This run uses the ASAP7 PDK with modified .lib files. The gates' delay, capacitance and power values were changed, so the results differ from those of the original ASAP7. The other PDK files (.lef, .gds, wire RC) are unchanged.

--- src/rtl/agc_epcs_pkg.sv ---
// Shared definitions for the EPCS burst reader: opcode, FSM states and
// phase-length helpers.
package agc_epcs_pkg;

  // SPI-flash READ opcode, sent MSB first at the start of every burst.
  localparam logic [7:0] READ_OP = 8'h03;

  typedef enum logic [2:0] {
    IDLE,
    CMD,
    ADDRS,
    DATA,
    DESEL,
    ZDONE
  } state_e;

  // Number of DCLK bits in one unit of the given phase (DATA counts per word).
  function automatic int unsigned phase_bits(state_e s, int unsigned addr_w,
                                             int unsigned word_w);
    case (s)
      CMD:     return 8;
      ADDRS:   return addr_w;
      DATA:    return word_w;
      default: return 0;
    endcase
  endfunction

  // True while chip select is low and DCLK is running.
  function automatic logic shifting(state_e s);
    return s inside {CMD, ADDRS, DATA};
  endfunction

endpackage

--- src/rtl/epcs_burst_reader_if.sv ---
// Request/word-stream side of the EPCS burst reader. The consumer is the
// master; the reader is the slave.
interface epcs_burst_reader_if #(
  parameter int ADDR_W = 24,
  parameter int CNT_W  = 12,
  parameter int WORD_W = 16
);
  logic              REQ;
  logic [ADDR_W-1:0] ADDR;
  logic [CNT_W-1:0]  COUNT;
  logic              ABORT;
  logic              BUSY;
  logic [WORD_W-1:0] WORD_DATA;
  logic              WORD_VALID;
  logic              DONE;

  modport master (
    output REQ, ADDR, COUNT, ABORT,
    input  BUSY, WORD_DATA, WORD_VALID, DONE
  );

  modport slave (
    input  REQ, ADDR, COUNT, ABORT,
    output BUSY, WORD_DATA, WORD_VALID, DONE
  );
endinterface

--- src/rtl/epcs_sclk_gen.sv ---
// DCLK generator. While enabled, DCLK toggles every CLK_DIV cycles starting
// low. rise_stb/fall_stb are registered look-ahead strobes: each is high
// during the cycle whose closing edge raises/lowers DCLK, so the caller can
// act on the very edge that moves DCLK.
module epcs_sclk_gen #(
  parameter int CLK_DIV = 1
) (
  input  logic clk,
  input  logic rst_n,
  input  logic en,
  output logic dclk,
  output logic rise_stb,
  output logic fall_stb
);

  localparam int DIV_W = (CLK_DIV > 1) ? $clog2(CLK_DIV) : 1;
  localparam logic [DIV_W-1:0] DIV_MAX = DIV_W'(CLK_DIV - 1);

  logic [DIV_W-1:0] cnt_q, cnt_d;
  logic             dclk_q, dclk_d;
  logic             run_q, run_d;
  logic             rise_q, rise_d;
  logic             fall_q, fall_d;

  // Divider: hold reloaded and low while disabled or on the first enabled edge.
  always_comb begin
    // NOTE: every variable gets a default first so no path leaves it unassigned (no latch).
    cnt_d  = DIV_MAX;
    dclk_d = 1'b0;
    run_d  = en;
    if (en && run_q) begin
      if (cnt_q == '0) begin
        cnt_d  = DIV_MAX;
        dclk_d = ~dclk_q;
      end else begin
        cnt_d  = cnt_q - 1'b1;
        dclk_d = dclk_q;
      end
    end
    rise_d = en && (cnt_d == '0) && !dclk_d;
    fall_d = en && (cnt_d == '0) && dclk_d;
  end

  // Divider registers with synchronous reset to DCLK low.
  always_ff @(posedge clk) begin
    // NOTE: sequential state uses non-blocking assignments so all flops update together.
    if (!rst_n) begin
      cnt_q  <= DIV_MAX;
      dclk_q <= 1'b0;
      run_q  <= 1'b0;
      rise_q <= 1'b0;
      fall_q <= 1'b0;
    end else begin
      cnt_q  <= cnt_d;
      dclk_q <= dclk_d;
      run_q  <= run_d;
      rise_q <= rise_d;
      fall_q <= fall_d;
    end
  end

  assign dclk     = dclk_q;
  assign rise_stb = rise_q;
  assign fall_stb = fall_q;

endmodule

--- src/rtl/epcs_burst_reader.sv ---
// EPCS SPI-flash burst reader: sends READ + address, then shifts in COUNT
// words of WORD_W bits (MSB first) and strobes each one out.
module epcs_burst_reader
  import agc_epcs_pkg::*;
#(
  parameter int WORD_W  = 16,
  parameter int ADDR_W  = 24,
  parameter int CNT_W   = 12,
  parameter int CLK_DIV = 1,
  parameter int CSN_HI  = 4
) (
  input  logic                  SYS_CLK,
  input  logic                  SIM_RST_n,
  epcs_burst_reader_if.slave    rd,
  output logic                  EPCS_CSN,
  output logic                  EPCS_DCLK,
  output logic                  EPCS_ASDI,
  input  logic                  EPCS_DATA
);

  localparam int TX_W     = 8 + ADDR_W;
  localparam int MAX_BITS = (ADDR_W > WORD_W) ? ((ADDR_W > 8) ? ADDR_W : 8)
                                              : ((WORD_W > 8) ? WORD_W : 8);
  localparam int BIT_W    = $clog2(MAX_BITS);
  localparam int DSL_W    = (CSN_HI > 1) ? $clog2(CSN_HI) : 1;

  state_e            state_q, state_d;
  logic [BIT_W-1:0]  bit_cnt_q, bit_cnt_d;
  logic [CNT_W-1:0]  word_cnt_q, word_cnt_d;
  logic [DSL_W-1:0]  desel_cnt_q, desel_cnt_d;
  logic [TX_W-1:0]   tx_q, tx_d;
  logic [WORD_W-1:0] rx_q, rx_d;
  logic [WORD_W-1:0] word_data_q, word_data_d;
  logic              word_valid_q, word_valid_d;
  logic              done_q, done_d;
  logic              busy_q, busy_d;
  logic              aborted_q, aborted_d;
  logic              csn_q, csn_d;
  logic              asdi_q, asdi_d;
  logic              sclk_en, rise_stb, fall_stb;

  assign sclk_en = shifting(state_d);

  epcs_sclk_gen #(.CLK_DIV(CLK_DIV)) u_sclk (
    .clk      (SYS_CLK),
    .rst_n    (SIM_RST_n),
    .en       (sclk_en),
    .dclk     (EPCS_DCLK),
    .rise_stb (rise_stb),
    .fall_stb (fall_stb)
  );

  // Next-state, shift registers and output strobes.
  always_comb begin
    state_d      = state_q;
    bit_cnt_d    = bit_cnt_q;
    word_cnt_d   = word_cnt_q;
    desel_cnt_d  = desel_cnt_q;
    tx_d         = tx_q;
    rx_d         = rx_q;
    word_data_d  = word_data_q;
    word_valid_d = 1'b0;
    done_d       = 1'b0;
    aborted_d    = aborted_q;

    unique case (state_q)
      IDLE: begin
        if (rd.REQ) begin
          if (rd.COUNT != '0) begin
            state_d    = CMD;
            tx_d       = {READ_OP, rd.ADDR};
            word_cnt_d = rd.COUNT;
            bit_cnt_d  = BIT_W'(phase_bits(CMD, ADDR_W, WORD_W) - 1);
            aborted_d  = 1'b0;
          end else begin
            state_d = ZDONE;
          end
        end
      end

      CMD, ADDRS, DATA: begin
        // Flash data is captured on the edge that raises DCLK.
        if (rise_stb && state_q == DATA) rx_d = {rx_q[WORD_W-2:0], EPCS_DATA};
        // Each falling edge ends a bit: advance ASDI and the bit counters.
        if (fall_stb) begin
          tx_d = {tx_q[TX_W-2:0], 1'b0};
          if (bit_cnt_q != '0) begin
            bit_cnt_d = bit_cnt_q - 1'b1;
          end else begin
            case (state_q)
              CMD: begin
                state_d   = ADDRS;
                bit_cnt_d = BIT_W'(phase_bits(ADDRS, ADDR_W, WORD_W) - 1);
              end
              ADDRS: begin
                state_d   = DATA;
                bit_cnt_d = BIT_W'(phase_bits(DATA, ADDR_W, WORD_W) - 1);
              end
              default: begin
                word_data_d  = rx_q;
                word_valid_d = 1'b1;
                if (word_cnt_q == CNT_W'(1)) begin
                  state_d     = DESEL;
                  desel_cnt_d = DSL_W'(CSN_HI - 1);
                end else begin
                  word_cnt_d = word_cnt_q - 1'b1;
                  bit_cnt_d  = BIT_W'(phase_bits(DATA, ADDR_W, WORD_W) - 1);
                end
              end
            endcase
          end
        end
        // Abort wins over any phase transition but keeps a just-completed word.
        if (rd.ABORT) begin
          state_d     = DESEL;
          desel_cnt_d = DSL_W'(CSN_HI - 1);
          aborted_d   = 1'b1;
        end
      end

      DESEL: begin
        if (desel_cnt_q == '0) begin
          state_d = IDLE;
          done_d  = !aborted_q;
        end else begin
          desel_cnt_d = desel_cnt_q - 1'b1;
        end
      end

      ZDONE: begin
        state_d = IDLE;
        done_d  = 1'b1;
      end

      default: state_d = IDLE;
    endcase

    if (!shifting(state_d)) tx_d = '0;
    asdi_d = shifting(state_d) ? tx_d[TX_W-1] : 1'b0;
    csn_d  = !shifting(state_d);
    busy_d = (state_d != IDLE) || (state_q == ZDONE);
  end

  // State and registered outputs with synchronous reset.
  always_ff @(posedge SYS_CLK) begin
    if (!SIM_RST_n) begin
      state_q      <= IDLE;
      bit_cnt_q    <= '0;
      word_cnt_q   <= '0;
      desel_cnt_q  <= '0;
      tx_q         <= '0;
      rx_q         <= '0;
      word_data_q  <= '0;
      word_valid_q <= 1'b0;
      done_q       <= 1'b0;
      busy_q       <= 1'b0;
      aborted_q    <= 1'b0;
      csn_q        <= 1'b1;
      asdi_q       <= 1'b0;
    end else begin
      state_q      <= state_d;
      bit_cnt_q    <= bit_cnt_d;
      word_cnt_q   <= word_cnt_d;
      desel_cnt_q  <= desel_cnt_d;
      tx_q         <= tx_d;
      rx_q         <= rx_d;
      word_data_q  <= word_data_d;
      word_valid_q <= word_valid_d;
      done_q       <= done_d;
      busy_q       <= busy_d;
      aborted_q    <= aborted_d;
      csn_q        <= csn_d;
      asdi_q       <= asdi_d;
    end
  end

  assign rd.BUSY       = busy_q;
  assign rd.WORD_DATA  = word_data_q;
  assign rd.WORD_VALID = word_valid_q;
  assign rd.DONE       = done_q;
  assign EPCS_CSN      = csn_q;
  assign EPCS_ASDI     = asdi_q;

endmodule
--- src/flat_wrapper.sv ---
// flat-port wrapper written by rule: the top's interface ports become plain ports
module epcs_burst_reader_flat import agc_epcs_pkg::*;
#(
  parameter int WORD_W  = 16,
  parameter int ADDR_W  = 24,
  parameter int CNT_W   = 12,
  parameter int CLK_DIV = 1,
  parameter int CSN_HI  = 4
)
  (SYS_CLK, SIM_RST_n, EPCS_CSN, EPCS_DCLK, EPCS_ASDI, EPCS_DATA, rd_REQ, rd_ADDR, rd_COUNT, rd_ABORT, rd_BUSY, rd_WORD_DATA, rd_WORD_VALID, rd_DONE);
  epcs_burst_reader_if #(.ADDR_W(ADDR_W), .CNT_W(CNT_W), .WORD_W(WORD_W)) rd_i ();
  input  logic SYS_CLK;
  input  logic SIM_RST_n;
  output logic EPCS_CSN;
  output logic EPCS_DCLK;
  output logic EPCS_ASDI;
  input  logic EPCS_DATA;
  input wire logic [$bits(rd_i.REQ)-1:0] rd_REQ;
  input wire logic [$bits(rd_i.ADDR)-1:0] rd_ADDR;
  input wire logic [$bits(rd_i.COUNT)-1:0] rd_COUNT;
  input wire logic [$bits(rd_i.ABORT)-1:0] rd_ABORT;
  output wire logic [$bits(rd_i.BUSY)-1:0] rd_BUSY;
  output wire logic [$bits(rd_i.WORD_DATA)-1:0] rd_WORD_DATA;
  output wire logic [$bits(rd_i.WORD_VALID)-1:0] rd_WORD_VALID;
  output wire logic [$bits(rd_i.DONE)-1:0] rd_DONE;
  assign rd_i.REQ = rd_REQ;
  assign rd_i.ADDR = rd_ADDR;
  assign rd_i.COUNT = rd_COUNT;
  assign rd_i.ABORT = rd_ABORT;
  assign rd_BUSY = rd_i.BUSY;
  assign rd_WORD_DATA = rd_i.WORD_DATA;
  assign rd_WORD_VALID = rd_i.WORD_VALID;
  assign rd_DONE = rd_i.DONE;
  epcs_burst_reader #(.WORD_W(WORD_W), .ADDR_W(ADDR_W), .CNT_W(CNT_W), .CLK_DIV(CLK_DIV), .CSN_HI(CSN_HI)) u_core (.SYS_CLK(SYS_CLK), .SIM_RST_n(SIM_RST_n), .rd(rd_i), .EPCS_CSN(EPCS_CSN), .EPCS_DCLK(EPCS_DCLK), .EPCS_ASDI(EPCS_ASDI), .EPCS_DATA(EPCS_DATA));
endmodule
--- config.mk ---
export PLATFORM = asap7
export DESIGN_NAME = epcs_burst_reader_flat
export DESIGN_NICKNAME = d
export VERILOG_FILES = /design/src/rtl/agc_epcs_pkg.sv /design/src/rtl/epcs_burst_reader_if.sv /design/src/rtl/epcs_sclk_gen.sv /design/src/rtl/epcs_burst_reader.sv /design/src/flat_wrapper.sv
export SDC_FILE = /design/constraint.sdc
export NUM_CORES = 1
export LEC_CHECK = 0
export BUFFER_PORTS_ARGS = -buffer_cell BUFx2_ASAP7_75t_R
export CAP_MARGIN = 10
export CELL_PAD_IN_SITES_DETAIL_PLACEMENT = 1
export CELL_PAD_IN_SITES_GLOBAL_PLACEMENT = 1
export CORE_UTILIZATION = 45
export CORNER = TC
export DETAILED_ROUTE_END_ITERATION = 8
export PLACE_DENSITY = 0.89
export SLEW_MARGIN = 20
export SYNTH_ARGS = -nofsm -noshare
export SYNTH_HDL_FRONTEND = slang
export SYNTH_SLANG_ARGS = --single-unit
export TC_NLDM_LIB_FILES = /design/modified/asap7sc7p5t_AO_RVT_TT_nldm_211120.lib /design/modified/asap7sc7p5t_INVBUF_RVT_TT_nldm_220122.lib /design/modified/asap7sc7p5t_OA_RVT_TT_nldm_211120.lib /design/modified/asap7sc7p5t_SIMPLE_RVT_TT_nldm_211120.lib /design/modified/asap7sc7p5t_SEQ_RVT_TT_nldm_220123.lib
--- constraint.sdc ---
# times in ps, capacitances in fF
create_clock -name SYS_CLK -period 960 [get_ports SYS_CLK]
set_clock_uncertainty 20 [all_clocks]
set_input_delay 192 -clock SYS_CLK [delete_from_list [all_inputs] [get_ports SYS_CLK]]
set_output_delay 192 -clock SYS_CLK [all_outputs]
set_load 10 [all_outputs]
--- asap7_excerpts/config.mk ---
# From asap7/config.mk (excerpt)
# A value set with ?= is a default, which the design's own settings replace.
export DONT_USE_CELLS          = *x1p*_ASAP7* *xp*_ASAP7*
export DONT_USE_CELLS          += SDF* ICG*
export MIN_ROUTING_LAYER       ?= M2
export MIN_CLK_ROUTING_LAYER   ?= M4
export MAX_ROUTING_LAYER       ?= M7
--- asap7_excerpts/tech.lef ---
# From asap7/lef/asap7_tech_1x_201209.lef (excerpt)
LAYER M1
  TYPE ROUTING ;
  DIRECTION VERTICAL ;
  PITCH 0.036 ;
  WIDTH 0.018 ;
END M1
LAYER M2
  TYPE ROUTING ;
  DIRECTION HORIZONTAL ;
  WIDTH 0.018 ;
  PITCH 0.045 0.036 ;
END M2
LAYER M3
  TYPE ROUTING ;
  DIRECTION VERTICAL ;
  PITCH 0.036 ;
  WIDTH 0.018 ;
END M3
LAYER M4
  TYPE ROUTING ;
  DIRECTION HORIZONTAL ;
  PITCH 0.048 ;
  WIDTH 0.024 ;
END M4
LAYER M5
  TYPE ROUTING ;
  DIRECTION VERTICAL ;
  PITCH 0.048 ;
  WIDTH 0.024 ;
END M5
LAYER M6
  TYPE ROUTING ;
  DIRECTION HORIZONTAL ;
  PITCH 0.064 ;
  WIDTH 0.032 ;
END M6
LAYER M7
  TYPE ROUTING ;
  DIRECTION VERTICAL ;
  PITCH 0.064 ;
  WIDTH 0.032 ;
  TYPE ROUTING ;
  DIRECTION VERTICAL ;
END M7
# From asap7/lef/asap7sc7p5t_28_R_1x_220121a.lef (excerpt)
SITE asap7sc7p5t
  CLASS CORE ;
  SIZE 0.054 BY 0.270 ;
END asap7sc7p5t
--- asap7_excerpts/setRC.tcl ---
# From asap7/setRC.tcl (excerpt)
# kohm/um and fF/um, for estimates until the routed wires are extracted.
set_layer_rc -layer M2 -resistance 4.62311E-02 -capacitance 1.84542E-01
set_layer_rc -layer M3 -resistance 3.63251E-02 -capacitance 1.53955E-01
set_layer_rc -layer M4 -resistance 2.03083E-02 -capacitance 1.89434E-01
set_layer_rc -layer M5 -resistance 1.93005E-02 -capacitance 1.71593E-01
set_layer_rc -layer M6 -resistance 1.18619E-02 -capacitance 1.76146E-01
set_layer_rc -layer M7 -resistance 1.25311E-02 -capacitance 1.47030E-01
set_wire_rc -signal -resistance 3.23151E-02 -capacitance 1.73323E-01
set_wire_rc -clock -resistance 5.13971E-02 -capacitance 1.44549E-01
--- asap7_excerpts/modified/cells.lib ---
/* modified .lib: these are not the original PDK's values */
/* An excerpt, not the whole library; the values are the modified ones that the flow read. It holds,
   for a selection of cell families, the type with the most total area after synthesis of the first
   run. It also covers part of the worst setup path after synthesis of the first run. Delay tables
   are given for some arcs of that path, cut to the rows and columns near its slews and loads. Where
   several tables fit an arc's edges, the slowest sets its delay; tables that set no delay on this
   path are left out. Further tables are examples, with their first few index points only. All files
   have the units and conditions of the first. Other cells, attributes and tables are omitted. */
/* /design/modified/asap7sc7p5t_AO_RVT_TT_nldm_211120.lib (modified) */
library (asap7sc7p5t_AO_RVT_TT_nldm_211120) {
  delay_model : table_lookup;
  capacitive_load_unit (1,ff);
  leakage_power_unit : "1pW";
  time_unit : "1ps";
  voltage_unit : "1V";
  nom_voltage : 0.7;
  lu_table_template (delay_template_7x7_x1) {
    variable_1 : input_net_transition;
    variable_2 : total_output_net_capacitance;
  }
  cell (AO21x1_ASAP7_75t_R) {
    area : 0.08748;
    leakage_power () {
      value : 104.346;
    }
    pin (Y) {
      direction : output;
      function : "(A1 * A2) + (B)";
      max_capacitance : 46.08;
      timing () {
        related_pin : "A1";
        timing_sense : positive_unate;
        timing_type : combinational;
        cell_fall (delay_template_7x7_x1) {
          index_1 ("20, 40, 80");
          index_2 ("0.72, 1.44, 2.88");
          values ( \
            "24.183, 27.1826, 32.4018", \
            "29.6204, 32.7222, 38.0122", \
            "37.0511, 40.2843, 45.6621" \
          );
        }
      }
    }
    pin (A1) {
      direction : input;
      capacitance : 0.567145;
    }
    pin (A2) {
      direction : input;
      capacitance : 0.58142;
    }
    pin (B) {
      direction : input;
      capacitance : 0.582152;
    }
  }
}
/* /design/modified/asap7sc7p5t_INVBUF_RVT_TT_nldm_220122.lib (modified) */
library (asap7sc7p5t_INVBUF_RVT_TT_nldm_211120) {
  lu_table_template (delay_template_7x7_x1) {
    variable_1 : input_net_transition;
    variable_2 : total_output_net_capacitance;
  }
  cell (BUFx2_ASAP7_75t_R) {
    area : 0.0729;
    leakage_power () {
      value : 150.069;
    }
    pin (Y) {
      direction : output;
      function : "A";
      max_capacitance : 92.16;
      timing () {
        related_pin : "A";
        timing_sense : positive_unate;
        timing_type : combinational;
        cell_fall (delay_template_7x7_x1) {
          index_1 ("40, 80");
          index_2 ("2.88, 5.76, 11.52, 23.04");
          values ( \
            "32.7532, 37.9316, 47.4549, 65.8557", \
            "41.6938, 47.1388, 56.7649, 75.3252" \
          );
        }
      }
    }
    pin (A) {
      direction : input;
      capacitance : 0.55565;
    }
  }
  cell (INVx1_ASAP7_75t_R) {
    area : 0.04374;
    leakage_power () {
      value : 58.321;
    }
    pin (Y) {
      direction : output;
      function : "!A";
      max_capacitance : 46.08;
      timing () {
        related_pin : "A";
        timing_sense : negative_unate;
        timing_type : combinational;
        cell_rise (delay_template_7x7_x1) {
          index_1 ("5, 10, 20");
          index_2 ("0.72, 1.44");
          values ( \
            "5.80201, 8.26665", \
            "7.30746, 9.75736", \
            "9.73829, 12.8256" \
          );
        }
      }
    }
    pin (A) {
      direction : input;
      capacitance : 0.557935;
    }
  }
}
/* /design/modified/asap7sc7p5t_OA_RVT_TT_nldm_211120.lib (modified) */
library (asap7sc7p5t_OA_RVT_TT_nldm_211120) {
  lu_table_template (delay_template_7x7_x1) {
    variable_1 : input_net_transition;
    variable_2 : total_output_net_capacitance;
  }
  power_lut_template (power_template_7x7_x1) {
    variable_1 : input_transition_time;
    variable_2 : total_output_net_capacitance;
  }
  cell (OA22x2_ASAP7_75t_R) {
    area : 0.1458;
    leakage_power () {
      value : 276.708;
    }
    pin (Y) {
      direction : output;
      function : "(A1 * B1) + (A1 * B2) + (A2 * B1) + (A2 * B2)";
      max_capacitance : 92.16;
      internal_power () {
        related_pin : "B2";
        when : "(!A1 * A2 * !B1)";
        rise_power (power_template_7x7_x1) {
          index_1 ("5, 10");
          index_2 ("1.44, 2.88");
          values ( \
            "0.107017, 0.112225", \
            "0.10487, 0.109882" \
          );
        }
      }
    }
    pin (A1) {
      direction : input;
      capacitance : 0.497984;
    }
    pin (A2) {
      direction : input;
      capacitance : 0.533135;
    }
    pin (B1) {
      direction : input;
      capacitance : 0.455138;
    }
    pin (B2) {
      direction : input;
      capacitance : 0.50474;
    }
  }
  cell (OAI21x1_ASAP7_75t_R) {
    area : 0.11664;
    pin (Y) {
      direction : output;
      function : "(!A1 * !A2) + (!B)";
      max_capacitance : 46.08;
      timing () {
        related_pin : "B";
        timing_sense : negative_unate;
        timing_type : combinational;
        when : "(!A1 * A2)";
        cell_fall (delay_template_7x7_x1) {
          index_1 ("20, 40");
          index_2 ("5.76, 11.52");
          values ( \
            "30.5978, 48.934", \
            "38.1668, 56.3635" \
          );
        }
      }
    }
    pin (A1) {
      direction : input;
      capacitance : 1.01228;
    }
    pin (A2) {
      direction : input;
      capacitance : 0.866772;
    }
    pin (B) {
      direction : input;
      capacitance : 1.13813;
    }
  }
}
/* /design/modified/asap7sc7p5t_SIMPLE_RVT_TT_nldm_211120.lib (modified) */
library (asap7sc7p5t_SIMPLE_RVT_TT_nldm_211120) {
  lu_table_template (delay_template_7x7_x1) {
    variable_1 : input_net_transition;
    variable_2 : total_output_net_capacitance;
  }
  power_lut_template (power_template_7x7_x1) {
    variable_1 : input_transition_time;
    variable_2 : total_output_net_capacitance;
  }
  cell (AND3x1_ASAP7_75t_R) {
    area : 0.08748;
    leakage_power () {
      value : 79.6004;
    }
    pin (Y) {
      direction : output;
      function : "(A * B * C)";
      max_capacitance : 46.08;
      timing () {
        related_pin : "A";
        timing_sense : positive_unate;
        timing_type : combinational;
        cell_rise (delay_template_7x7_x1) {
          index_1 ("5, 10, 20");
          index_2 ("0.72, 1.44");
          values ( \
            "28.2551, 33.1344", \
            "29.9267, 34.867", \
            "33.624, 38.4223" \
          );
        }
      }
    }
    pin (A) {
      direction : input;
      capacitance : 0.518984;
    }
    pin (B) {
      direction : input;
      capacitance : 0.486653;
    }
    pin (C) {
      direction : input;
      capacitance : 0.486015;
    }
  }
  cell (NAND2x1_ASAP7_75t_R) {
    area : 0.08748;
    leakage_power () {
      value : 131.379;
    }
    pin (Y) {
      direction : output;
      function : "(!A) + (!B)";
      max_capacitance : 46.08;
      timing () {
        related_pin : "B";
        timing_sense : negative_unate;
        timing_type : combinational;
        cell_rise (delay_template_7x7_x1) {
          index_1 ("10, 20");
          index_2 ("2.88, 5.76");
          values ( \
            "22.0891, 35.487", \
            "26.2757, 39.6145" \
          );
        }
      }
      internal_power () {
        related_pin : "B";
        rise_power (power_template_7x7_x1) {
          index_1 ("5, 10, 20");
          index_2 ("0.72, 1.44, 2.88");
          values ( \
            "0.108581, 0.1129, 0.116399", \
            "0.10431, 0.107694, 0.111608", \
            "0.100084, 0.102659, 0.106559" \
          );
        }
      }
    }
    pin (A) {
      direction : input;
      capacitance : 1.00999;
    }
    pin (B) {
      direction : input;
      capacitance : 1.01014;
    }
  }
  cell (NOR2x2_ASAP7_75t_R) {
    area : 0.1458;
    leakage_power () {
      value : 251.113;
    }
    pin (Y) {
      direction : output;
      function : "(!A * !B)";
      max_capacitance : 92.16;
      timing () {
        related_pin : "A";
        timing_sense : negative_unate;
        timing_type : combinational;
        cell_rise (delay_template_7x7_x1) {
          index_1 ("5, 10, 20");
          index_2 ("1.44, 2.88");
          values ( \
            "10.8384, 14.1626", \
            "12.5717, 15.9174", \
            "15.3057, 19.0426" \
          );
        }
      }
    }
    pin (A) {
      direction : input;
      capacitance : 1.39017;
    }
    pin (B) {
      direction : input;
      capacitance : 1.4766;
    }
  }
  cell (OR3x1_ASAP7_75t_R) {
    area : 0.08748;
    pin (Y) {
      direction : output;
      function : "(A) + (B) + (C)";
      max_capacitance : 46.08;
      timing () {
        related_pin : "C";
        timing_sense : positive_unate;
        timing_type : combinational;
        cell_fall (delay_template_7x7_x1) {
          index_1 ("10, 20");
          index_2 ("1.44, 2.88");
          values ( \
            "28.0969, 33.2141", \
            "29.8887, 34.9847" \
          );
        }
      }
    }
    pin (A) {
      direction : input;
      capacitance : 0.644745;
    }
    pin (B) {
      direction : input;
      capacitance : 0.602838;
    }
    pin (C) {
      direction : input;
      capacitance : 0.603149;
    }
  }
  cell (OR4x1_ASAP7_75t_R) {
    area : 0.10206;
    leakage_power () {
      value : 98.5979;
    }
    pin (Y) {
      direction : output;
      function : "(A) + (B) + (C) + (D)";
      max_capacitance : 46.08;
      timing () {
        related_pin : "D";
        timing_sense : positive_unate;
        timing_type : combinational;
        cell_fall (delay_template_7x7_x1) {
          index_1 ("5, 10");
          index_2 ("0.72, 1.44, 2.88");
          values ( \
            "31.5396, 35.0405, 40.7156", \
            "32.4088, 35.8988, 41.573" \
          );
        }
      }
    }
    pin (A) {
      direction : input;
      capacitance : 0.649831;
    }
    pin (B) {
      direction : input;
      capacitance : 0.601522;
    }
    pin (C) {
      direction : input;
      capacitance : 0.597077;
    }
    pin (D) {
      direction : input;
      capacitance : 0.618283;
    }
  }
  cell (XOR2x2_ASAP7_75t_R) {
    area : 0.16038;
    leakage_power () {
      value : 323.048;
    }
    pin (Y) {
      direction : output;
      function : "(A * !B) + (!A * B)";
      max_capacitance : 92.16;
      timing () {
        related_pin : "A";
        timing_sense : positive_unate;
        timing_type : combinational;
        when : "!B";
        cell_rise (delay_template_7x7_x1) {
          index_1 ("5, 10");
          index_2 ("1.44, 2.88, 5.76");
          values ( \
            "34.044, 39.8178, 49.713", \
            "35.8269, 41.5966, 51.4917" \
          );
        }
      }
    }
    pin (A) {
      direction : input;
      capacitance : 0.95767;
    }
    pin (B) {
      direction : input;
      capacitance : 1.01091;
    }
  }
}
/* /design/modified/asap7sc7p5t_SEQ_RVT_TT_nldm_220123.lib (modified) */
library (asap7sc7p5t_SEQ_RVT_TT_nldm_220123) {
  lu_table_template (delay_template_7x7) {
    variable_1 : input_net_transition;
    variable_2 : total_output_net_capacitance;
  }
  power_lut_template (passive_power_template_7x1) {
    variable_1 : input_transition_time;
  }
  cell (DFFHQNx1_ASAP7_75t_R) {
    area : 0.2916;
    leakage_power () {
      value : 179.195;
    }
    pin (QN) {
      direction : output;
      function : "IQN";
      max_capacitance : 46.08;
      timing () {
        related_pin : "CLK";
        timing_sense : non_unate;
        timing_type : rising_edge;
        cell_rise (delay_template_7x7) {
          index_1 ("5, 10, 20");
          index_2 ("0.72, 1.44");
          values ( \
            "62.8267, 69.3564", \
            "65.1391, 71.6762", \
            "69.5053, 76.0442" \
          );
        }
      }
    }
    pin (CLK) {
      direction : input;
      capacitance : 0.450999;
      internal_power () {
        when : "(!D * !QN)";
        fall_power (passive_power_template_7x1) {
          index_1 ("5, 10, 20");
          values ( \
            "0.298395, 0.296611, 0.293543" \
          );
        }
      }
    }
    pin (D) {
      direction : input;
      capacitance : 0.530881;
    }
    ff (IQN,IQNN) {
      clocked_on : "CLK";
      next_state : "!D";
    }
  }
}
Results with the modified .lib:
# --- Word level (Yosys, flattened, before mapping) ---
# Index checks and enable logic that the tools add are counted.
totals:
  elab_cells: 126
  ff_bits: 97
  in_bits: 41
  out_inout_bits: 22
op_classes:
  n_eq_ne: 22
  add_sub_neg: 4
  bitwise_logic: 7
  n_reduce_logical: 28
  muxes: 46
op_table:
  columns: ["operator", "n"]
  rows:
  - ["$mux 32", 4]
  - ["$mux 12", 6]
  - ["$pmux 32 s2", 1]
  - ["$mux 5", 5]
  - ["$pmux 12 s2", 1]
  - ["$mux 3", 7]
  - ["$pmux 5 s2", 2]
  - ["$ne 2x2->1 const B", 7]
  - ["$eq 12x1->1 const B", 1]
  - ["$eq 3x2->1 const B", 4]
  - ["$mux 2", 6]
  - ["$reduce_and 4->1", 3]
  - ["$reduce_bool 12->1", 1]
  - ["$sub 12x1->12 const B", 1]
  - ["$mux 1", 9]
  - ["$ne 3x3->1 const B", 3]
  - ["$pmux 3 s3", 1]
  - ["$not 1->1", 7]
  - ["$reduce_and 7->1", 1]
  - ["$eq 3x1->1 const B", 2]
  - ["$eq 3x3->1 const B", 2]
  - ["$pmux 3 s2", 1]
  - ["$reduce_and 6->1", 1]
  - ["$reduce_bool 3->1", 2]
  - ["other kinds (20)", 29]

# --- Depth between registers and ports, before layout ---
# Gate-level depths: netlist of the first run.
logic_depth:
  ltp_word: 14
  depth_mapped: 9
  mapped_depth_nobuf: 6

# --- By module ---
# A second synthesis of the first run with hierarchy kept.
hier_totals:
  hier_cells: 571
  area_unflattened_um2: 70.669
modules_own_cells:
  columns: ["mod", "instances", "area_per_inst_um2", "cells_per_inst"]
  rows:
  - ["epcs_burst_reader", 1, 69.240, 561]
  - ["epcs_sclk_gen", 1, 1.429, 10]

# --- Worst setup path after synthesis of the first run ---
# OpenSTA, ideal clock, no wires.
synth_path:
  kind: "input to register"
  from: "input rd_COUNT[5]"
  to: "register u_core.word_cnt_q[9]"
  arrival_time_ps: 403.7
  setup_time_ps: 28.6
  setup_slack_ps: 507.7
  cell_stages: 7
  path_buffers: 1
  path_cell_list: "OR4x1 OR3x1 NAND2x1 OAI21x1 BUFx2 AO21x1 AOI21x1"
synth_via:
  elab_chain_cells: 3
synth_rtl:
  columns: ["item", "line", "text"]
  rows:
  - ["start, declared", "flat_wrapper.sv:20", "input wire logic [$bits(rd_i.COUNT)-1:0] rd_COUNT;"]
  - ["$reduce_bool 12->1", "epcs_burst_reader.sv:69", "if (rd.COUNT != '0) begin"]
  - ["$ne 2x1->1 (no source line)", null, null]
  - ["$reduce_and 7->1 (no source line)", null, null]
  - ["end signal, assigned", "epcs_burst_reader.sv:163", "word_cnt_q <= word_cnt_d;"]
  - ["end, declared", "epcs_burst_reader.sv:29", "logic [CNT_W-1:0] word_cnt_q, word_cnt_d;"]
# Every way passes these cells.
# A chain may end at the register's enable or synchronous reset.

# --- Cells and area after synthesis of the first run, for the excerpt's cell types ---
synth_cell_usage:
  columns: ["lib_cell", "n", "total_area_um2"]
  rows:
  - ["DFFHQNx1", 95, 27.702]
  - ["OA22x2", 30, 4.374]
  - ["NAND2x1", 45, 3.937]
  - ["NOR2x2", 25, 3.645]
  - ["INVx1", 80, 3.499]
  - ["BUFx2", 44, 3.208]
  - ["AO21x1", 26, 2.274]
  - ["AND3x1", 14, 1.225]
  - ["OR4x1", 7, 0.714]
  - ["OAI21x1", 6, 0.700]
  - ["OR3x1", 5, 0.437]
  - ["XOR2x2", 1, 0.160]
  - ["types not in the excerpt (27)", 169, 19.304]
  - ["total", 547, 71.180]

# --- Worst setup path after synthesis of the first run, arc by arc ---
# OpenSTA, ideal clock, no wires.
synth_launch:
  kind: "input to register"
  port_arrival_ps: 192.0
synth_path_arcs:
  columns: ["lib_cell", "arc", "edges", "input_slew_ps", "fanout", "load_fF", "arc_delay_ps", "out_arrival_ps"]
  rows:
  - ["OR4x1", "D to Y", "fall to fall", 0.0, 1, 0.60, 30.1, 222.1]
  - ["OR3x1", "C to Y", "fall to fall", 11.3, 2, 1.74, 29.4, 251.5]
  - ["NAND2x1", "B to Y", "fall to rise", 16.1, 4, 3.08, 25.6, 277.1]
  - ["OAI21x1", "B to Y", "rise to fall", 39.8, 10, 7.71, 44.2, 321.4]
  - ["BUFx2", "A to Y", "fall to fall", 61.8, 10, 6.39, 44.0, 365.4]
  - ["AO21x1", "A1 to Y", "fall to fall", 26.5, 1, 0.98, 27.1, 392.4]
  - ["AOI21x1", "A2 to Y", "fall to rise", 12.1, 1, 0.53, 11.3, 403.7]
synth_path_end:
  arrival_time_ps: 403.7
  t_required_ps: 911.4
  setup_slack_ps: 507.7

Results with the modified .lib:
==> run summary, run 1 <==
The post-route minimum period is 496.0 ps. The master of the slowest instance on the critical path is INVx1_ASAP7_75t_R. The global placement routability congestion is 0.5289. The worst setup path is of the in2reg kind. The non-filler instance count after layout is 657. The total power after layout came out at 0.1670 mW.

Detailed routing placed a total of 85 um of wire on M4. The final routed wirelength across all metal layers came out at 1238 um. The overall die height came out at 14.58 um. Across the whole layout, storage elements account for 27.70 sq um. The count of nets left with antenna violations once routing finished came out at 0. The endpoint with the worst hold slack is u_core.u_sclk.dclk. The later pin in the worst-skew pair is clocked with a latency of 65 ps. The core region is 155.6 sq um. The die footprint came out at 212.5 sq um. The area overhead of the layout relative to synthesis came out at 5.591%.

The maximum clock rate came out at 2.016 GHz. The via count of the first global-routing pass came to 4,526. The maximum fanout encountered on the critical timing path is 53.

The instance area after placement came out at 72.39 sq um. The number of hold-repair buffers added at the cts stage came out at 0. The number of remaining DRC errors came out at 0.

Gates resized during post-CTS repair numbered 0. The number of input and output port buffers inserted is 62. The via density per instance is 6.769. The leakage power summed over all cells is 72.21 nW.

The initial standard-cell utilization of the core came out at 0.4575. The area of the mapped netlist is 71.18 sq um. The multi-input combinational cell area is 33.61 sq um. The clock buffer count from CTS is 9. The flow ran to the end, and the final reports show no timing, DRC or antenna violations.

For this design the top-level I/O count stands at 63. The power per cell area came out at 2221 nW/um^2. The number of pins exceeding their max-slew limit in the final report is 0. The horizontal extent of the die is 14.58 um. The total negative setup slack is 0 ps. After synthesis the netlist holds a flip-flop and latch count of 95. Counting the fill cells in the layout gives 1,018. Clock-pin slew was measured on the worst setup and hold paths at 27 ps.

The average instance in the mapped netlist occupies 0.1301 sq um. CTS saw 95 sinks. The number of instances in the placed design is 637. STA classifies the critical path endpoint as a register. Entering global routing, the biggest net connects 54 pins.

The actual transition at the worst max-transition pin came out at 211.8 ps. The cell family contributing the most delay on the critical path is buffers and inverters. The worst register-to-register path begins at u_core.state_q[1]. The worst path buffer plus inverter count came out at 4. The total count of hold-check failures in the final report came to 0. The number of distinct standard cells referenced by the synthesized netlist came out at 39.

The cell count of the worst reg-to-reg path is 9. The final layout net count came out at 601. The sequential share of the synthesized area came out at 0.3892.

The fraction of final layout cells with drive strength greater than 1 is 0.4195. The total overflow left after global routing is 0. The hold path startpoint is u_core.u_sclk.run_q. The M2 wire length came out at 495 um. Traced cell by cell, the critical path runs through BUFx2 -> INVx1 -> OR2x2 -> AO221x2 -> BUFx16f -> BUFx16f -> NOR3x1. The number of setup violations in the final report came out at 0. Of the available clock period, the critical path in the final layout requires 0.5166. The worst path setup slack after routing came out at 464.0 ps.

Summed over all nets, wire length on M3 after detailed routing comes to 613 um. The worst setup path is launched from an input port. The worst slack at placement is 376.5 ps. The data required time of the worst path came out at 986 ps.

The relative max-transition margin came out at 0.3380. Max-cap violations in this run came to 0. The worst hold path belongs to the class reg2reg. The post-synthesis instance total came out at 547. The endpoint of the lowest-slack register-to-register path is u_core.EPCS_ASDI. The number of nets handed over by synthesis was 588. The site row count came out at 46. The buffer count from post-CTS setup fixing is 0.

The number of H-tree levels came out at 3. The delay contributed by the slowest stage of the critical path came out at 76 ps. The count of yosys warnings during synthesis is 1. The routed wire length per instance came out at 1.884 um. The first-pass GRT wire length came out at 2028 um.

The cell sitting at the root of the clock tree is a BUFx4_ASAP7_75t_R. For the worst setup path, the data arrival time is 522 ps. The worst-case register-to-register setup slack is 470 ps. Setup repair after global routing left no endpoint under its margin. In this design, the critical path's most frequently occurring cell is BUFx16f_ASAP7_75t_R.

In this run the deepest clock path goes through 2 buffers. The peak ir drop on the vdd network is 0.6188 mV. TritonCTS built the clock tree. After the first detailed-routing iteration, the DRC count stood at 116. The detailed placement HPWL came out at 863.4 um. The aggregate global-route resource usage is 0.07233. 0 antenna diodes ended up in the layout. The cell area after layout is 75.16 sq um. The routed via count came out at 4,447. The count of TritonRoute iterations in the first routing pass came out at 3. The count of cells along the worst hold path is 1.
-- metal layers --
| layer | GRT usage | share of wire |
|---|---|---|
| M7 | 0 | 0 |
| M6 | 0 | 0 |
| M5 | 0.02455 | 0.035 |
| M4 | 0.02991 | 0.069 |
| M3 | 0.1453 | 0.50 |
| M2 | 0.1532 | 0.40 |
-- area by class of cell --
class,instances,area share
Sequential cell,95,0.3686
Multi-Input combinational cell,303,0.4471
Clock buffer,13,0.02056
Tap cell,92,0.03569
Timing Repair Buffer,69,0.07604
Inverter,82,0.04811
Clock inverter,3,0.003880
-- worst register-to-register path: stages (launching register included) --
cell and delay, ps:
DFFHQNx1_ASAP7_75t_R 134, NAND2x2_ASAP7_75t_R 35, AND2x4_ASAP7_75t_R 54, NAND2x1_ASAP7_75t_R 24, BUFx3_ASAP7_75t_R 45, NAND2x1_ASAP7_75t_R 53
BUFx6f_ASAP7_75t_R 35, BUFx6f_ASAP7_75t_R 25, OA22x2_ASAP7_75t_R 36, NOR2x1_ASAP7_75t_R 13
-- flip-flops by register name, indices dropped and copies added, names as in the netlist --
| signal | count |
|---|---|
| u_core.word_cnt_q | 12 |
| u_core.desel_cnt_q | 2 |
| u_core.state_q | 3 |
| u_core.rd.DONE | 1 |
| u_core.tx_q | 32 |
| u_core.rd.WORD_VALID | 1 |
| u_core.u_sclk.rise_stb | 1 |
| u_core.u_sclk.dclk | 1 |
| u_core.rx_q | 16 |
| u_core.EPCS_ASDI | 1 |
| u_core.rd.WORD_DATA | 16 |
| u_core.aborted_q | 1 |
| u_core.EPCS_CSN | 1 |
| u_core.u_sclk.run_q | 1 |
| u_core.rd.BUSY | 1 |
| u_core.bit_cnt_q | 5 |
-- synthesized netlist by cell type --
| library cell | count | area share |
|---|---|---|
| NAND2x1_ASAP7_75t_R | 45 | 0.055 |
| NOR2x2_ASAP7_75t_R | 25 | 0.051 |
| AOI221x1_ASAP7_75t_R | 3 | 0.0086 |
| AOI211x1_ASAP7_75t_R | 1 | 0.0025 |
| OA31x2_ASAP7_75t_R | 1 | 0.0031 |
| AO21x1_ASAP7_75t_R | 26 | 0.032 |
| OAI21x1_ASAP7_75t_R | 6 | 0.0098 |
| AND2x2_ASAP7_75t_R | 12 | 0.015 |
| AND3x1_ASAP7_75t_R | 14 | 0.017 |
| AO32x1_ASAP7_75t_R | 7 | 0.011 |
| AO31x2_ASAP7_75t_R | 1 | 0.0033 |
| OAI22x1_ASAP7_75t_R | 1 | 0.0020 |
| AND5x1_ASAP7_75t_R | 2 | 0.0033 |
| AND4x1_ASAP7_75t_R | 7 | 0.010 |
| NOR3x1_ASAP7_75t_R | 1 | 0.0023 |
| BUFx6f_ASAP7_75t_R | 6 | 0.012 |
| INVx1_ASAP7_75t_R | 80 | 0.049 |
| BUFx12f_ASAP7_75t_R | 4 | 0.015 |
| XOR2x2_ASAP7_75t_R | 1 | 0.0023 |
| INVx2_ASAP7_75t_R | 2 | 0.0016 |
| NAND3x1_ASAP7_75t_R | 1 | 0.0023 |
| DFFHQNx1_ASAP7_75t_R | 95 | 0.39 |
| AO221x2_ASAP7_75t_R | 1 | 0.0023 |
| NAND2x2_ASAP7_75t_R | 1 | 0.0020 |
| OA22x2_ASAP7_75t_R | 30 | 0.061 |
| AND2x4_ASAP7_75t_R | 2 | 0.0041 |
| NOR2x1_ASAP7_75t_R | 15 | 0.018 |
| OR4x1_ASAP7_75t_R | 7 | 0.010 |
| AO22x1_ASAP7_75t_R | 3 | 0.0055 |
| AO221x1_ASAP7_75t_R | 1 | 0.0020 |
| OR3x1_ASAP7_75t_R | 5 | 0.0061 |
| OR2x2_ASAP7_75t_R | 6 | 0.0074 |
| OA21x2_ASAP7_75t_R | 32 | 0.046 |
| BUFx2_ASAP7_75t_R | 44 | 0.045 |
| AOI21x1_ASAP7_75t_R | 8 | 0.013 |
| OR5x1_ASAP7_75t_R | 1 | 0.0016 |
| BUFx3_ASAP7_75t_R | 13 | 0.016 |
| OA211x2_ASAP7_75t_R | 35 | 0.057 |
| AND4x2_ASAP7_75t_R | 2 | 0.0033 |
-- power by group --
| part | switching [mW] | total, mW | internal (mW) |
|---|---|---|---|
| registers | 0.00407 | 0.0679 | 0.0638 |
| clock network | 0.0388 | 0.0607 | 0.0220 |
| logic | 0.0237 | 0.0383 | 0.0146 |
-- layout by cell type, fill, tap and decap left out, types with 5 or more instances in the layout --
cell,n
AND4x1_ASAP7_75t_R,7
NOR2x1_ASAP7_75t_R,15
AND3x1_ASAP7_75t_R,14
OR3x1_ASAP7_75t_R,5
DFFHQNx1_ASAP7_75t_R,95
BUFx2_ASAP7_75t_R,63
OR2x2_ASAP7_75t_R,6
OA211x2_ASAP7_75t_R,35
AND2x2_ASAP7_75t_R,12
NAND2x1_ASAP7_75t_R,45
INVx1_ASAP7_75t_R,80
AO32x1_ASAP7_75t_R,7
OR4x1_ASAP7_75t_R,7
BUFx4_ASAP7_75t_R,9
OA21x2_ASAP7_75t_R,32
OA22x2_ASAP7_75t_R,30
NOR2x2_ASAP7_75t_R,25
AO21x1_ASAP7_75t_R,26
OAI21x1_ASAP7_75t_R,6
AOI21x1_ASAP7_75t_R,8
-- per-stage QoR --
step                      utilization  hold slack, ps
after floorplan                     -           46.61
after global placement         0.4652           47.40
after detailed placement       0.4652           49.50
after CTS                      0.4770           46.30
after global routing           0.4830           47.47
final                          0.4830           45.06
-- worst max path at each step --
stage	startpoint	end	depth (start not counted)
floorplan	rd_COUNT[5]	u_core.word_cnt_q[9]	7
global placement	SIM_RST_n	u_core.u_sclk.dclk	5
detailed placement	SIM_RST_n	u_core.u_sclk.dclk	5
CTS	u_core.state_q[1]	u_core.EPCS_ASDI	7
global route	u_core.state_q[1]	u_core.EPCS_ASDI	9
finish	SIM_RST_n	u_core.u_sclk.dclk	7
-- kinds of logic after synthesis --
| logic type | synth area share |
|---|---|
| buf+inv | 0.1389 |
| flops | 0.3892 |
| compound gates | 0.2603 |
| simple gates | 0.2093 |
| xor+xnor | 0.002253 |
(Power assumes the default switching activity.)
==> inputs of run 2 (changes only) <==
==> constraint.sdc (replaced) <==
# times in ps, capacitances in fF
create_clock -name SYS_CLK -period 510 [get_ports SYS_CLK]
set_clock_uncertainty 20 [all_clocks]
set_input_delay 102 -clock SYS_CLK [delete_from_list [all_inputs] [get_ports SYS_CLK]]
set_output_delay 102 -clock SYS_CLK [all_outputs]
set_load 10 [all_outputs]
Results with the modified .lib:
==> run 2 against run 1 <==
Sequential share of layout area about the same. Combinational power increased by 85%. Cell area increased by 0.12%. Power increased by 86%. Cell count increased by 0.30%. Worst setup slack got worse by 380 ps. Via count increased by 1.2%. Wire length increased by 0.32%.
==> run summary, run 2 (synthesis gave the netlist of run 1 again) <==
STA classifies the critical path endpoint as a register. The setup path with the least slack is of type reg2reg. The delay contributed by the slowest stage of the critical path came out at 125 ps (+49 ps). The fraction of final layout cells with drive strength greater than 1 came to 0.4215 (+0.002048).

The standard cell core area came out at 155.6 sq um (unchanged). The overall die height is 14.58 um (unchanged). The peak ir drop on the vdd network came out at 1.359 mV (+120%). The final layout net count is 603 (+0.33%). The remaining number of nets flagged by the antenna check after routing is 0 (unchanged). The total negative setup slack came out at 0 ps (unchanged). The leakage power summed over all cells came out at 71.33 nW (-1.2%). The via density per instance came to 6.830 (+0.91%).

Relative to the synthesized area, the layout overhead comes to 5.714%. The maximum number of pins on one net before global-route repair came out at 53 (-1.9%). The total of cells resized after clock tree synthesis is 0 (unchanged). The global placement routability congestion came out at 0.5501 (+4.0%). The number of remaining DRC errors is 0 (unchanged).

The number of pins exceeding their max-slew limit in the final report came out at 0 (unchanged). The worst path buffer plus inverter count is 2 (-2). The most common cell after layout, fill and taps aside is DFFHQNx1_ASAP7_75t_R. The instance area after placement came out at 73.09 sq um (+0.97%). The maximum clock rate is 2.339 GHz.

The site row count is 46 (unchanged). The part of the power in registers was 0.411 (+0.004). The number of setup violations in the final report came to 0 (unchanged). The TritonCTS sink count came out at 95 (unchanged).

The critical path goes through INVx1 -> OR2x2 -> AO21x1 -> AO221x2 -> AO221x2 -> BUFx6f -> AOI21x1. The detailed placement HPWL is 884 um (+2.4%). The flow ran to the end, and the final reports show no timing, DRC or antenna violations. The final worst-path cycle share is 0.8384. The switching part of the total power is 0.4231 (+0.02486). TritonCTS built the clock tree.

The sum of overflow across all layers after global routing came out at 0 (unchanged). The aggregate global-route resource usage is 0.07335 (+0.001015). The horizontal extent of the die is 14.58 um (unchanged). The largest buffer count on any clock path came out at 2 (unchanged).

The first-pass GRT wire length was 2040 um (+0.59%). The largest register by flop count is u_core.tx_q. The number of flip-flops under the largest register name was 32 (unchanged). The count of inserted antenna diode cells is 0 (unchanged). The post-route minimum period is 427.6 ps. The number of input and output port buffers inserted was 62 (unchanged). The data required time of the worst path is 538 ps (-448 ps). The routed wire length per instance came out at 1.885 um (about the same). The buffer count from post-CTS setup fixing came out at 0 (unchanged). Setup repair after global routing left no endpoint under its margin. The clock group share of total power is 0.361 (-0.003). The class of the most critical hold timing path is in2reg. The number of max-cap violations came out at 0 (unchanged). The clock latency of the later-clocked register in the worst-skew pair is 65 ps (about the same).

The reported net switching power came out at 0.1315 mW (+98%). The clock buffer count from CTS is 9 (unchanged). The tree is rooted in a BUFx4_ASAP7_75t_R.

The worst slack at placement is 86.52 ps (-290.0 ps). The cell area after layout was 75.25 sq um (+0.12%). The count of TritonRoute iterations in the first routing pass is 4 (+1). The number of hold-repair buffers added at the cts stage is 0 (unchanged). The power share of the combinational group was 0.228 (-0.002).

The initial standard-cell utilization of the core came out at 0.4575 (unchanged). The maximum fanout encountered on the critical timing path came out at 13 (-75%). For this design, the slowest cell found on the critical path is DFFHQNx1_ASAP7_75t_R.

The worst setup path is launched from a register. The via count of the first global-routing pass is 4,420 (-2.3%). The actual transition at the worst max-transition pin is 171.9 ps (-39.94 ps). The endpoint arrival time on the critical path was 456 ps (-67 ps). The internal power was 0.1792 mW (+78%). The clock transition at the registers of the reported paths was 28 ps (+2 ps). The die footprint was 212.5 sq um (unchanged).

The total count of hold-check failures in the final report is 0 (unchanged). The number of H-tree levels is 3 (unchanged). The top cell types in the final layout, fill and taps aside, are 95 x DFFHQNx1_ASAP7_75t_R, 80 x INVx1_ASAP7_75t_R, 62 x BUFx2_ASAP7_75t_R. The worst-case register-to-register setup slack came out at 82 ps (-388 ps). The routed via count is 4,501 (+1.2%).

The most numerous cell type found on the critical path is AO221x2_ASAP7_75t_R. The top-level I/O count is 63 (unchanged). The power per cell area was 4129 nW/um^2 (+86%). The final routed wirelength across all metal layers is 1242 um (+0.32%).

Broken down by cell family, the worst path's largest delay share belongs to compound AO/OA/AOI/OAI gates. The violation count after the first detailed-route iteration is 95 (-18%). The relative max-transition margin came to 0.4628 (+0.1248). The worst path setup slack after routing is 82.42 ps (-381.6 ps).
[run 2: layout make-up]
cell class / instances / area, sq um
Sequential cell: 95 / 27.70
Clock buffer: 10 / 1.123
Timing Repair Buffer: 71 / 5.482
Tap cell: 92 / 2.683
Fill cell: 1004 / 80.35
Inverter: 82 / 3.616
Multi-Input combinational cell: 303 / 33.61
Clock inverter: 6 / 1.035
[run 2: routing by layer]
layer / up-vias / track usage / wire length [um] / share of wire
M7: - / 0 / 0 / 0
M6: 0 / 0 / 0 / 0
M5: 0 / 0.02767 / 47 / 0.038
M4: 43 / 0.02356 / 78 / 0.063
M3: 162 / 0.1421 / 612 / 0.49
M2: 2457 / 0.1653 / 503 / 0.40
M1: 1839 / - / - / -
[run 2: path summary, 6_finish.rpt]
path                                          start              endpoint  cells after the start
worst max-delay path              u_core.state_q[2]       u_core.tx_q[25]                      7
worst min-delay path                    rd_COUNT[5]  u_core.word_cnt_q[5]                      3
worst max register to register    u_core.state_q[2]       u_core.tx_q[25]                      7
worst min register to register  u_core.u_sclk.run_q    u_core.u_sclk.dclk                      1
[run 2: stage by stage]
step / power [mW] / utilization / hold WS (ps) / instances
6_report: 0.3107 / 0.4836 / 39.87 / 659
3_5_place_dp: 0.2034 / 0.4697 / 53.07 / 643
2_1_floorplan: 0.1938 / - / 46.61 / 547
3_3_place_gp: 0.2018 / 0.4697 / 47.51 / 643
4_1_cts: 0.3130 / 0.4836 / 37.07 / 659
5_1_grt: 0.3247 / 0.4836 / 36.10 / 659
[run 2: power groups by stage]
stage,Combinational [mW],Sequential (mW),Clock (mW)
after global routing,0.0746,0.128,0.122
after detailed placement,0.0707,0.133,0
after floorplan,0.0627,0.131,0
after global placement,0.0694,0.132,0
final,0.0708,0.128,0.112
after CTS,0.0710,0.128,0.114
[run 2: worst reg2reg max path, stage by stage (launching register included)]
cell and delay (ps):
DFFHQNx1_ASAP7_75t_R 125, INVx1_ASAP7_75t_R 36, OR2x2_ASAP7_75t_R 28, AO21x1_ASAP7_75t_R 25, AO221x2_ASAP7_75t_R 42, AO221x2_ASAP7_75t_R 66, BUFx6f_ASAP7_75t_R 52, AOI21x1_ASAP7_75t_R 18
==> inputs of run 3 (changes only) <==
--- a/config.mk
+++ b/config.mk
@@ -5,6 +5,7 @@
 export SDC_FILE = /design/constraint.sdc
 export NUM_CORES = 1
 export LEC_CHECK = 0
+export ABC_AREA = 1
 export BUFFER_PORTS_ARGS = -buffer_cell BUFx2_ASAP7_75t_R
 export CAP_MARGIN = 10
 export CELL_PAD_IN_SITES_DETAIL_PLACEMENT = 1
==> constraint.sdc (replaced) <==
# times in ps, capacitances in fF
create_clock -name SYS_CLK -period 400 [get_ports SYS_CLK]
set_clock_uncertainty 20 [all_clocks]
set_input_delay 80 -clock SYS_CLK [delete_from_list [all_inputs] [get_ports SYS_CLK]]
set_output_delay 80 -clock SYS_CLK [all_outputs]
set_load 10 [all_outputs]
Results with the modified .lib:
==> run 3 against run 2 <==
Critical path depth is 3 higher. Synthesized area is 6.2% higher. Wire length is 14% higher. Die area is 5.4% higher. Flip-flop and latch count stayed put. Worst hold slack worse by 19 ps. Fmax is 8.5% higher. Count of clock-buffer cells in the layout is 3 higher. Largest cell class unchanged. Largest power group unchanged.
==> run summary, run 3 <==
The clock tree from TritonCTS is done. The maximum number of pins on one net before global-route repair is 32 (-40%). The detailed placement HPWL is 1055 um (+19%). The worst path setup slack after routing came out at 6.061 ps (-76.36 ps). The final worst-path cycle share was 0.9848 (+0.1465). The number of instances in the placed design is 719 (+12%). The maximum fanout encountered on the critical timing path is 14 (+1).

The mean instance size in the synthesized netlist came out at 0.1273 sq um (-2.2%). The worst slack at placement is 9.325 ps (-77.20 ps). The violation count after the first detailed-route iteration came out at 133 (+40%). The count of yosys warnings during synthesis came out at 1 (unchanged). The final layout net count came out at 680 (+13%).

The number of remaining DRC errors is 0 (unchanged). The source of the worst register-to-register timing path is u_core.state_q[0]. The number of max-cap violations came out at 0 (unchanged). The non-filler instance count after layout is 737 (+12%).

The fraction of final layout cells with drive strength greater than 1 is 0.2862 (-0.1354). The number of flip-flops under the largest register name is 32 (unchanged). The maximum clock rate was 2.538 GHz (+8.5%). The peak ir drop on the vdd network is 1.704 mV (+25%). The type of element launching the critical path is a register.

The critical path goes through NAND2x1 -> INVx1 -> NOR2x1 -> BUFx3 -> NOR2x1 -> INVx1 -> AOI21x1 -> NAND2x2 -> BUFx6f -> NOR3x1. The via density per instance came to 6.703 (-1.9%). u_core.tx_q holds more flip-flops than any other register. The site row count was 47 (+2.2%). The overall die height was 14.96 um (+2.7%). The number of input and output port buffers inserted is 62 (unchanged).

The remaining number of nets flagged by the antenna check after routing is 0 (unchanged). The die footprint is 223.9 sq um (+5.4%). The global placement routability congestion came out at 0.5612 (+2.0%). The horizontal extent of the die came to 14.96 um (+2.7%). The run finished with clean final reports. The number of setup violations in the final report came to 0 (unchanged). The data required time of the worst path came out at 437 ps (-101 ps).

The number of distinct standard cells referenced by the synthesized netlist is 32 (-18%). The endpoint of the lowest-slack register-to-register path is u_core.tx_q[6]. The post-route minimum period is 393.9 ps (-33.64 ps). The routed wire length per instance is 1.923 um (+2.0%). The count of inserted antenna diode cells is 0 (unchanged).

The total negative setup slack is 0 ps (unchanged). The clock buffer count from CTS was 9 (unchanged). The type of the worst setup path is reg2reg. The fraction of registers with async set/reset came out at 0 (unchanged). The worst-case register-to-register setup slack came out at 6 ps (-76 ps). The worst hold path begins at rd_ADDR[0]. The number of synthesized register bits came out at 95 (unchanged). The number of pins exceeding their max-slew limit in the final report was 0 (unchanged). The top-level I/O count was 63 (unchanged). The sum of overflow across all layers after global routing came to 0 (unchanged). The fraction of synthesized cell area taken by the top area cell type came out at 0.3663 (-0.02288).

The cell count of the worst reg-to-reg path came out at 10 (+3). The total count of hold-check failures in the final report came out at 0 (unchanged). The post-synthesis instance total is 594 (+8.6%). The initial standard-cell utilization of the core came to 0.4618 (+0.004301). The largest buffer count on any clock path was 2 (unchanged).

The cell at the root of the clock tree is BUFx4_ASAP7_75t_R. The power per cell area is 5081 nW/um^2 (+23%). The area overhead of the layout relative to synthesis is 9.312%. The final routed wirelength across all metal layers is 1417 um (+14%). In the synthesized netlist, the cells that appear most often are 109 x INVx1_ASAP7_75t_R, 95 x DFFHQNx1_ASAP7_75t_R, 50 x AOI21x1_ASAP7_75t_R, 41 x OA21x2_ASAP7_75t_R, 39 x NOR2x1_ASAP7_75t_R. The TritonCTS sink count came out at 95 (unchanged). Leaving out fill and tap cells, the most frequent cells in the layout are 108 x INVx1_ASAP7_75t_R, 95 x DFFHQNx1_ASAP7_75t_R, 64 x BUFx2_ASAP7_75t_R.

The slowest stage of the critical path is the DFFHQNx1_ASAP7_75t_R cell. The count of TritonRoute iterations in the first routing pass came out at 4 (unchanged). The endpoint arrival time on the critical path came to 431 ps (-25 ps).

The relative max-transition margin is 0.5235 (+0.06065). The routed via count is 4,940 (+9.8%). The standard cell core area is 163.8 sq um (+5.3%). The cell accounting for the most synthesized area is DFFHQNx1_ASAP7_75t_R. The number of H-tree levels is 3 (unchanged). STA classifies the critical path endpoint as a register.

The class of the most critical hold timing path is in2reg. By area the synthesized netlist is led by DFFHQNx1_ASAP7_75t_R 37%, NOR3x1_ASAP7_75t_R 7.8%, AOI21x1_ASAP7_75t_R 7.7%. The most common cell after layout, fill and taps aside is INVx1_ASAP7_75t_R.

The via count of the first global-routing pass came out at 5,043 (+14%). In the post-synthesis netlist, the cell with the most instances is INVx1_ASAP7_75t_R. The clock transition at the registers of the reported paths is 26 ps (-2 ps). The sequential share of the synthesized area is 0.3663 (-0.02288).

The first-pass GRT wire length is 2343 um (+15%). The clock latency of the later-clocked register in the worst-skew pair is 65 ps (about the same). The count of cells along the worst hold path is 3 (unchanged). The actual transition at the worst max-transition pin is 152.5 ps (-19.41 ps). The total power after layout is 0.4200 mW (+35%).

The delay contributed by the slowest stage of the critical path came out at 95 ps (-30 ps). Among all flip-flop cells after synthesis, the most frequent one is DFFHQNx1_ASAP7_75t_R. The worst hold path terminates at u_core.tx_q[0]. The area of the mapped netlist is 75.63 sq um (+6.2%). The aggregate global-route resource usage came to 0.07920 (+0.005852).

The number of nets produced by synthesis was 635 (+8.0%). The leakage power summed over all cells came to 71.48 nW (+0.21%).
## run 3: cell count changes after synthesis, moves of 20 or more
cell / previous run / this run
AOI21x1_ASAP7_75t_R: 8 / 50
NOR2x2_ASAP7_75t_R: 25 / 3
OR3x1_ASAP7_75t_R: 5 / 29
NOR2x1_ASAP7_75t_R: 15 / 39
OA22x2_ASAP7_75t_R: 30 / 1
NOR3x1_ASAP7_75t_R: 1 / 37
AO22x1_ASAP7_75t_R: 3 / 23
NAND2x1_ASAP7_75t_R: 45 / 24
INVx1_ASAP7_75t_R: 80 / 109
## run 3: report_power, final
part	total [mW]	internal (mW)	switching (mW)	leakage [nW]
Clock	0.138	0.0476	0.0902	2.17
Sequential	0.162	0.153	0.00891	16.4
Combinational	0.121	0.0383	0.0823	53.0
Total	0.420	0.239	0.181	71.5
## run 3: repair_timing
action / CTS / global route
setup buffers: 0 / 3
hold buffers: 0 / 0
resized for setup: 0 / 2
endpoints found under the setup margin: 0 / 36
endpoints found under the hold margin: 0 / 0
## run 3: cell families (layout without fill, tap and decap cells)
| group | Yosys count | in the layout | share of synthesized area |
|---|---|---|---|
| AO/OA/AOI/OAI | 175 | 175 | 0.2653 |
| XOR/XNOR | 7 | 7 | 0.01484 |
| buffers and inverters | 160 | 209 | 0.1188 |
| flip-flops | 95 | 95 | 0.3663 |
| AND/OR/NAND/NOR | 157 | 157 | 0.2348 |
## run 3: stage by stage
step	area [sq um]	util	hold WS, ps
detailed placement	80.71	0.4928	57.71
CTS	82.33	0.5027	17.70
global route	82.67	0.5048	16.16
floorplan	75.63	-	52.82
global placement	80.71	0.4928	56.42
finish	82.67	0.5048	20.53
## run 3: worst max path at each step
stage	from	endpoint	slack, ps	cells past startpoint
2_1_floorplan	u_core.state_q[0]	u_core.bit_cnt_q[3]	32	10
3_3_place_gp	u_core.state_q[0]	u_core.EPCS_ASDI	18	9
3_5_place_dp	u_core.state_q[0]	u_core.EPCS_ASDI	9	9
4_1_cts	u_core.state_q[0]	u_core.tx_q[23]	8	9
5_1_grt	u_core.state_q[0]	u_core.tx_q[3]	-6	10
6_report	u_core.state_q[0]	u_core.tx_q[6]	6	10
## run 3: final cells by class
class	count	area (sq um)
inverter	111	4.899
clock buffer	13	1.443
multi-input combinational	339	39.00
fill	1106	81.11
clock inverter	2	0.1750
sequential	95	27.70
tap	94	2.741
timing repair buffer	83	6.707
## run 3: worst max-delay path: cells and delay by family (launching register included)
family / cells / cell delay [ps]
AND/OR/NAND/NOR: 5 / 137
buffers and inverters: 4 / 103
AO/OA/AOI/OAI: 1 / 24
flip-flops: 1 / 95
## run 3: metal layers
layer	global-route usage	vias up	wire length (um)	share of wire
M4	0.02167	44	71	0.050
M5	0.02618	0	51	0.036
M6	0	0	0	0
M7	0	-	0	0
M1	-	2022	-	-
M3	0.1690	165	735	0.52
M2	0.1665	2709	559	0.39
